`config.mk`:
```
export PLATFORM = asap7
export DESIGN_NAME = attn_v_matmul
export DESIGN_NICKNAME = d
export VERILOG_FILES = /design/src/rtl/mha_pkg.sv /design/src/rtl/fxp_round_sat.sv /design/src/rtl/attn_v_matmul.sv
export SDC_FILE = /design/constraint.sdc
export NUM_CORES = 2
export LEC_CHECK = 0
export BUFFER_PORTS_ARGS = -buffer_cell BUFx2_ASAP7_75t_R
export CORE_MARGIN = 0.5
export CORE_UTILIZATION = 35
export CORNER = TC
export DETAILED_ROUTE_END_ITERATION = 8
export PLACE_DENSITY = 0.6
export SYNTH_ARGS = -nofsm -noshare
export SYNTH_HDL_FRONTEND = slang
export SYNTH_SLANG_ARGS = --single-unit
```
`constraint.sdc`:
```
# times in ps, capacitances in fF
create_clock -name I_CLK -period 1970 [get_ports I_CLK]
set_clock_uncertainty 20 [all_clocks]
set_input_delay 591 -clock I_CLK [delete_from_list [all_inputs] [get_ports I_CLK]]
set_output_delay 591 -clock I_CLK [all_outputs]
set_load 0.5 [all_outputs]
```
`src/rtl/mha_pkg.sv`:
```
// Shared definitions for the multi-head-attention datapath stages
// (score, softmax, attention-times-V).
package mha_pkg;

  localparam int unsigned FRAC_DEFAULT = 13;

  typedef enum logic [1:0] {
    S_IDLE,
    S_MAC,
    S_OUT,
    S_DONE
  } state_e;

  // Full-precision accumulator: 2*D_W product bits plus growth for DIM terms.
  function automatic int unsigned acc_width(input int unsigned d_w, input int unsigned dim);
    return 2 * d_w + $clog2(dim);
  endfunction

endpackage

```
`src/rtl/fxp_round_sat.sv`:
```
// Fixed-point narrowing: drop FRAC fractional bits with round-half-up,
// then saturate to a signed OUT_W-bit result.
module fxp_round_sat #(
  parameter int unsigned IN_W  = 34,
  parameter int unsigned OUT_W = 16,
  parameter int unsigned FRAC  = 13
) (
  input  logic [IN_W-1:0]  data_i,
  output logic [OUT_W-1:0] data_o
);

  // One extra bit of headroom so adding the rounding constant cannot wrap.
  localparam logic signed [IN_W:0] RND  = {{(IN_W + 1 - FRAC){1'b0}}, 1'b1, {(FRAC - 1){1'b0}}};
  localparam logic signed [IN_W:0] MAXV = {{(IN_W - OUT_W + 2){1'b0}}, {(OUT_W - 1){1'b1}}};
  localparam logic signed [IN_W:0] MINV = {{(IN_W - OUT_W + 2){1'b1}}, {(OUT_W - 1){1'b0}}};

  logic signed [IN_W:0] sum;
  logic signed [IN_W:0] shifted;

  always_comb begin
    sum     = $signed({data_i[IN_W-1], data_i}) + RND;
    shifted = sum >>> FRAC;
    if (shifted > MAXV) begin
      data_o = MAXV[OUT_W-1:0];
    end else if (shifted < MINV) begin
      data_o = MINV[OUT_W-1:0];
    end else begin
      data_o = shifted[OUT_W-1:0];
    end
  end

endmodule

```
`src/rtl/attn_v_matmul.sv`:
```
// One output row O[j] = sum_k P[k]*V[k][j] in Q2.13, computed over DIM cycles
// with DIM parallel MAC lanes; start/valid handshake matches softmax.
module attn_v_matmul
  import mha_pkg::*;
#(
  parameter int unsigned D_W  = 16,
  parameter int unsigned DIM  = 4,
  parameter int unsigned FRAC = FRAC_DEFAULT
) (
  input  logic                     I_CLK,
  input  logic                     I_RST_N,
  input  logic                     I_START,
  input  logic [D_W*DIM-1:0]       I_DATA,
  input  logic [D_W*DIM*DIM-1:0]   I_V,
  output logic                     O_VLD,
  output logic [D_W*DIM-1:0]       O_DATA
);

  localparam int unsigned ACC_W = acc_width(D_W, DIM);
  localparam int unsigned K_W   = $clog2(DIM);
  localparam logic [K_W-1:0] K_LAST = K_W'(DIM - 1);

  state_e                 state_q;
  logic [K_W-1:0]         k_q;
  logic                   o_vld_q;
  logic [D_W*DIM-1:0]     o_data_q;
  logic signed [D_W-1:0]  p_q   [DIM];
  logic signed [D_W-1:0]  v_q   [DIM][DIM];
  logic signed [ACC_W-1:0] acc_q [DIM];

  logic signed [2*D_W-1:0] prod    [DIM];
  logic signed [ACC_W-1:0] acc_nxt [DIM];
  logic [D_W*DIM-1:0]      rs_flat;

  for (genvar j = 0; j < DIM; j++) begin : g_lane
    assign prod[j]    = p_q[k_q] * v_q[k_q][j];
    assign acc_nxt[j] = acc_q[j] + {{(ACC_W - 2*D_W){prod[j][2*D_W-1]}}, prod[j]};

    fxp_round_sat #(
      .IN_W  (ACC_W),
      .OUT_W (D_W),
      .FRAC  (FRAC)
    ) u_round_sat (
      .data_i (acc_q[j]),
      .data_o (rs_flat[j*D_W +: D_W])
    );
  end

  always_ff @(posedge I_CLK or negedge I_RST_N) begin
    if (!I_RST_N) begin
      state_q  <= S_IDLE;
      k_q      <= '0;
      o_vld_q  <= 1'b0;
      o_data_q <= '0;
      for (int unsigned i = 0; i < DIM; i++) begin
        acc_q[i] <= '0;
        p_q[i]   <= '0;
        for (int unsigned j = 0; j < DIM; j++) v_q[i][j] <= '0;
      end
    end else begin
      case (state_q)
        S_IDLE: begin
          if (I_START) begin
            for (int unsigned i = 0; i < DIM; i++) begin
              p_q[i]   <= I_DATA[i*D_W +: D_W];
              acc_q[i] <= '0;
              for (int unsigned j = 0; j < DIM; j++)
                v_q[i][j] <= I_V[(i*DIM + j)*D_W +: D_W];
            end
            k_q     <= '0;
            state_q <= S_MAC;
          end
        end
        S_MAC: begin
          if (!I_START) begin
            for (int unsigned i = 0; i < DIM; i++) acc_q[i] <= '0;
            k_q     <= '0;
            state_q <= S_IDLE;
          end else begin
            for (int unsigned i = 0; i < DIM; i++) acc_q[i] <= acc_nxt[i];
            k_q <= k_q + 1'b1;
            if (k_q == K_LAST) state_q <= S_OUT;
          end
        end
        S_OUT: begin
          if (!I_START) begin
            for (int unsigned i = 0; i < DIM; i++) acc_q[i] <= '0;
            state_q <= S_IDLE;
          end else begin
            o_data_q <= rs_flat;
            o_vld_q  <= 1'b1;
            state_q  <= S_DONE;
          end
        end
        S_DONE: begin
          if (!I_START) begin
            o_vld_q <= 1'b0;
            state_q <= S_IDLE;
          end
        end
        default: state_q <= S_IDLE;
      endcase
    end
  end

  assign O_VLD  = o_vld_q;
  assign O_DATA = o_data_q;

endmodule

```
==> flow_results.xml <==
<?xml version="1.0" encoding="UTF-8"?>
<metrics>
  <group name="grt">
    <metric name="grt_remaining_overflow" unit="">0</metric>
    <metric name="number_of_global_route_vias_before_repair" unit="">68330</metric>
    <metric name="grt_pass1_wl" unit="um">39500</metric>
    <metric name="grt_start_max_net_pins" unit="">199</metric>
    <metric name="groute.usage.overall" unit="%">9.93</metric>
  </group>
  <group name="timing">
    <metric name="tightest_slew" unit="ps">377</metric>
    <metric name="slew_headroom" unit="%">-17.9</metric>
    <metric name="final-max-slew-violation-count" unit="">33</metric>
    <metric name="final.setup.tns" unit="ps">0</metric>
    <metric name="rsz0062_at_grt" unit="">no</metric>
    <metric name="fin_hold_viols" unit="">0</metric>
    <metric name="final-setup-viol-count" unit="">0</metric>
    <metric name="period_share" unit="%">83.1</metric>
    <metric name="fmax" unit="MHz">611</metric>
    <metric name="period_minus_slack" unit="ps">1637</metric>
  </group>
  <group name="routing">
    <metric name="final_antenna_net_count" unit="">0</metric>
    <metric name="route.final.wire_length" unit="um">26000</metric>
    <metric name="vias" unit="">73974</metric>
    <metric name="drt_first_iter_violations" unit="">1806</metric>
    <metric name="first_pass_iters" unit="">7</metric>
    <metric name="routed_wire_length_per_instance" unit="um">2.62</metric>
    <metric name="route.detailed.drc" unit="">0</metric>
    <metric name="vias_per_cell" unit="">7.45</metric>
  </group>
  <group name="outcome">
    <metric name="status" unit="">complete, but fails checks</metric>
    <metric name="failing_checks" unit="">slew limit</metric>
  </group>
  <group name="die">
    <metric name="floorplan.die_area" unit="mm2">0.00313</metric>
    <metric name="core_region_area" unit="mm2">0.00301</metric>
    <metric name="i_o_pin_cnt" unit="">388</metric>
    <metric name="die_y_extent" unit="um">56.0</metric>
    <metric name="start_util" unit="%">35.1</metric>
    <metric name="rows" unit="">203</metric>
    <metric name="fp.dieW" unit="um">56.0</metric>
  </group>
  <group name="logic_synthesis">
    <metric name="synthCells" unit="">8742</metric>
    <metric name="synth-adder-area-share" unit="%">20.5</metric>
    <metric name="post_synth_xor_area_fraction" unit="%">12.7</metric>
    <metric name="synth_area_leaders" unit="">DFFASRHQNx1, FAx1, XNOR2x2, AND2x2, INVx1</metric>
    <metric name="synth_compound_gate_area_share" unit="%">16.0</metric>
    <metric name="ys.warnings.count" unit="">1</metric>
    <metric name="synth-simple-area-share" unit="%">21.7</metric>
    <metric name="avgSynthCellArea" unit="um2">0.121</metric>
    <metric name="synth.top_cells.by_count" unit="">INVx1, AND2x2, FAx1</metric>
    <metric name="synth.cell_area" unit="mm2">0.00106</metric>
    <metric name="synth_comb_area_leader" unit="">simple AND/OR/NAND/NOR gates</metric>
    <metric name="number_of_unique_standard_cell_types_used_by_synthesis" unit="">52</metric>
    <metric name="yosysTopAreaCellShare" unit="%">18.8</metric>
    <metric name="synthDominantAreaCellType" unit="">DFFASRHQNx1</metric>
    <metric name="ys_ff_latch" unit="">525</metric>
    <metric name="seq_area_frac_synth" unit="%">18.8</metric>
    <metric name="synth_flop_type" unit="">DFFASRHQNx1</metric>
    <metric name="ys_async_sr_fraction" unit="%">100</metric>
    <metric name="synth.most_common_cell" unit="">INVx1</metric>
  </group>
  <group name="critical_path">
    <metric name="cp.required" unit="ps">2017</metric>
    <metric name="worst_path_most_repeated_cell" unit="">FAx1</metric>
    <metric name="path_max_fanout" unit="">41</metric>
    <metric name="timing_worst_setup_path_type" unit="">reg -&gt; reg</metric>
    <metric name="cpPeakStageDelay" unit="ps">116</metric>
    <metric name="critPathSlowestCell" unit="">NAND2x2</metric>
    <metric name="crit_arrival" unit="ps">1684</metric>
    <metric name="critical_path.startpoint_type" unit="">register</metric>
    <metric name="crit_path_end_kind" unit="">register</metric>
  </group>
  <group name="clock_network">
    <metric name="worst_skew_pair.late_latency" unit="ps">93</metric>
    <metric name="ctsLongestPathBuffers" unit="">3</metric>
    <metric name="cts_tree" unit="">built</metric>
    <metric name="cts.sink_count" unit="">525</metric>
    <metric name="clkSlewWorstSetupHoldPaths" unit="ps">18</metric>
    <metric name="number_of_buffers_added_by_the_clock_tree_synthesis_step" unit="">35</metric>
    <metric name="ctsHoldBuffers" unit="">0</metric>
    <metric name="cts_repair_resize_count" unit="">0</metric>
    <metric name="ctsHtreeMaxLevel" unit="">2</metric>
    <metric name="post_cts.repair.setup_buffers" unit="">0</metric>
    <metric name="cts.root.buffer_cell" unit="">BUFx16f</metric>
  </group>
  <group name="place">
    <metric name="hpwlAfterDp" unit="um">20400</metric>
    <metric name="gpl.final_weighted_congestion" unit="">0.598</metric>
    <metric name="port_buffers" unit="">387</metric>
  </group>
  <group name="cells_and_area">
    <metric name="area_growth_syn_to_layout" unit="%">5.94</metric>
    <metric name="design.final.nets" unit="">10530</metric>
    <metric name="antenna_cells" unit="">0</metric>
    <metric name="layout-drive-gt1-share" unit="%">34.3</metric>
    <metric name="number_of_filler_cells_placed_in_the_layout" unit="">14588</metric>
  </group>
  <group name="job">
    <metric name="drv_cap" unit="">0</metric>
  </group>
  <group name="hold_path">
    <metric name="worstHoldPathType" unit="">reg -&gt; reg</metric>
  </group>
</metrics>
## worst paths after layout
| check | startpoint | end | cells past startpoint | slack [ps] |
|---|---|---|---|---|
| setup / recovery | k_q[1] | acc_q[32] | 36 | 333 |
| hold / removal | O_DATA[1] | O_DATA[1] | 1 | 37 |
| setup reg to reg | k_q[1] | acc_q[32] | 36 | 333 |
| hold reg to reg | O_DATA[1] | O_DATA[1] | 1 | 37 |
| max in group asynchronous | I_RST_N | v_q[155] | 5 | 1006 |
| min in group asynchronous | I_RST_N | p_q[29] | 1 | 482 |
## placed cells by master (no fill, tap or decap), types with 388 or more instances in the layout
master,Yosys,final
AO21x1,601,590
FAx1,917,917
BUFx2,443,388
XNOR2x2,511,511
TIEHIx1,1,525
AND2x2,924,924
NOR2x1,510,510
DFFASRHQNx1,525,525
INVx1,1681,1681
NAND2x1,469,469
## state kept, by name (all words and copies together) (netlist names)
| signal | count |
|---|---|
| O_VLD | 1 |
| p_q | 64 |
| O_DATA | 64 |
| k_q | 2 |
| v_q | 256 |
| acc_q | 136 |
| state_q | 2 |
## layer usage
layer	share of wire, %	wire length [um]	global-route usage [%]	up-vias
M1	-	-	-	25578
M7	0.023	6	0.0262	-
M6	0.031	8	0.0236	2
M3	47	12100	19.1	4649
M5	1.9	487	1.25	6
M4	11	2990	2.47	337
M2	40	10400	25.8	43402
## metrics by stage
| stage | util [%] | setup WS [ps] | instances | hold WS (ps) | cell area (um2) |
|---|---|---|---|---|---|
| after global routing | 37.2 | 284 | 9927 | 39.8 | 1120 |
| after floorplan | - | 368 | 9266 | 35.2 | 1080 |
| after detailed placement | 36.5 | 345 | 9860 | 38.2 | 1100 |
| final | 37.2 | 333 | 9927 | 37.5 | 1120 |
| after CTS | 37.2 | 349 | 9923 | 37.9 | 1120 |
| after global placement | 36.5 | 368 | 9860 | 37.7 | 1100 |
## kinds of logic after synthesis
logic type	after synthesis
AND/OR/NAND/NOR	2575
adder cells (fa/ha/maj)	1140
XOR/XNOR	834
AO/OA/AOI/OAI	1505
flip-flops	525
other	1
buffers and inverters	2162
## worst max-delay path: cells and delay by family, from the launching register on
family	cells	cell delay (ps)
AND/OR/NAND/NOR	8	302
AO/OA/AOI/OAI	13	457
buffers and inverters	4	175
XOR/XNOR	5	170
flip-flops	1	114
adder cells (fa/ha/maj)	6	328
## final cells by class
class | instances | area, um2 | share of cell area [%]
inverters | 1683 | 73.7 | 6.57
well taps | 611 | 17.8 | 1.59
clock inverters | 18 | 3.70 | 0.330
multi-input cells | 6054 | 749 | 66.9
repair buffers | 466 | 37.7 | 3.36
tie cells | 525 | 23.0 | 2.05
clock buffers | 45 | 16.7 | 1.49
flip-flops and latches | 525 | 199 | 17.8
Power is left out: the tool's default activity adds up to more than one toggle a clock period on the data nets, which glitch-free logic cannot reach.
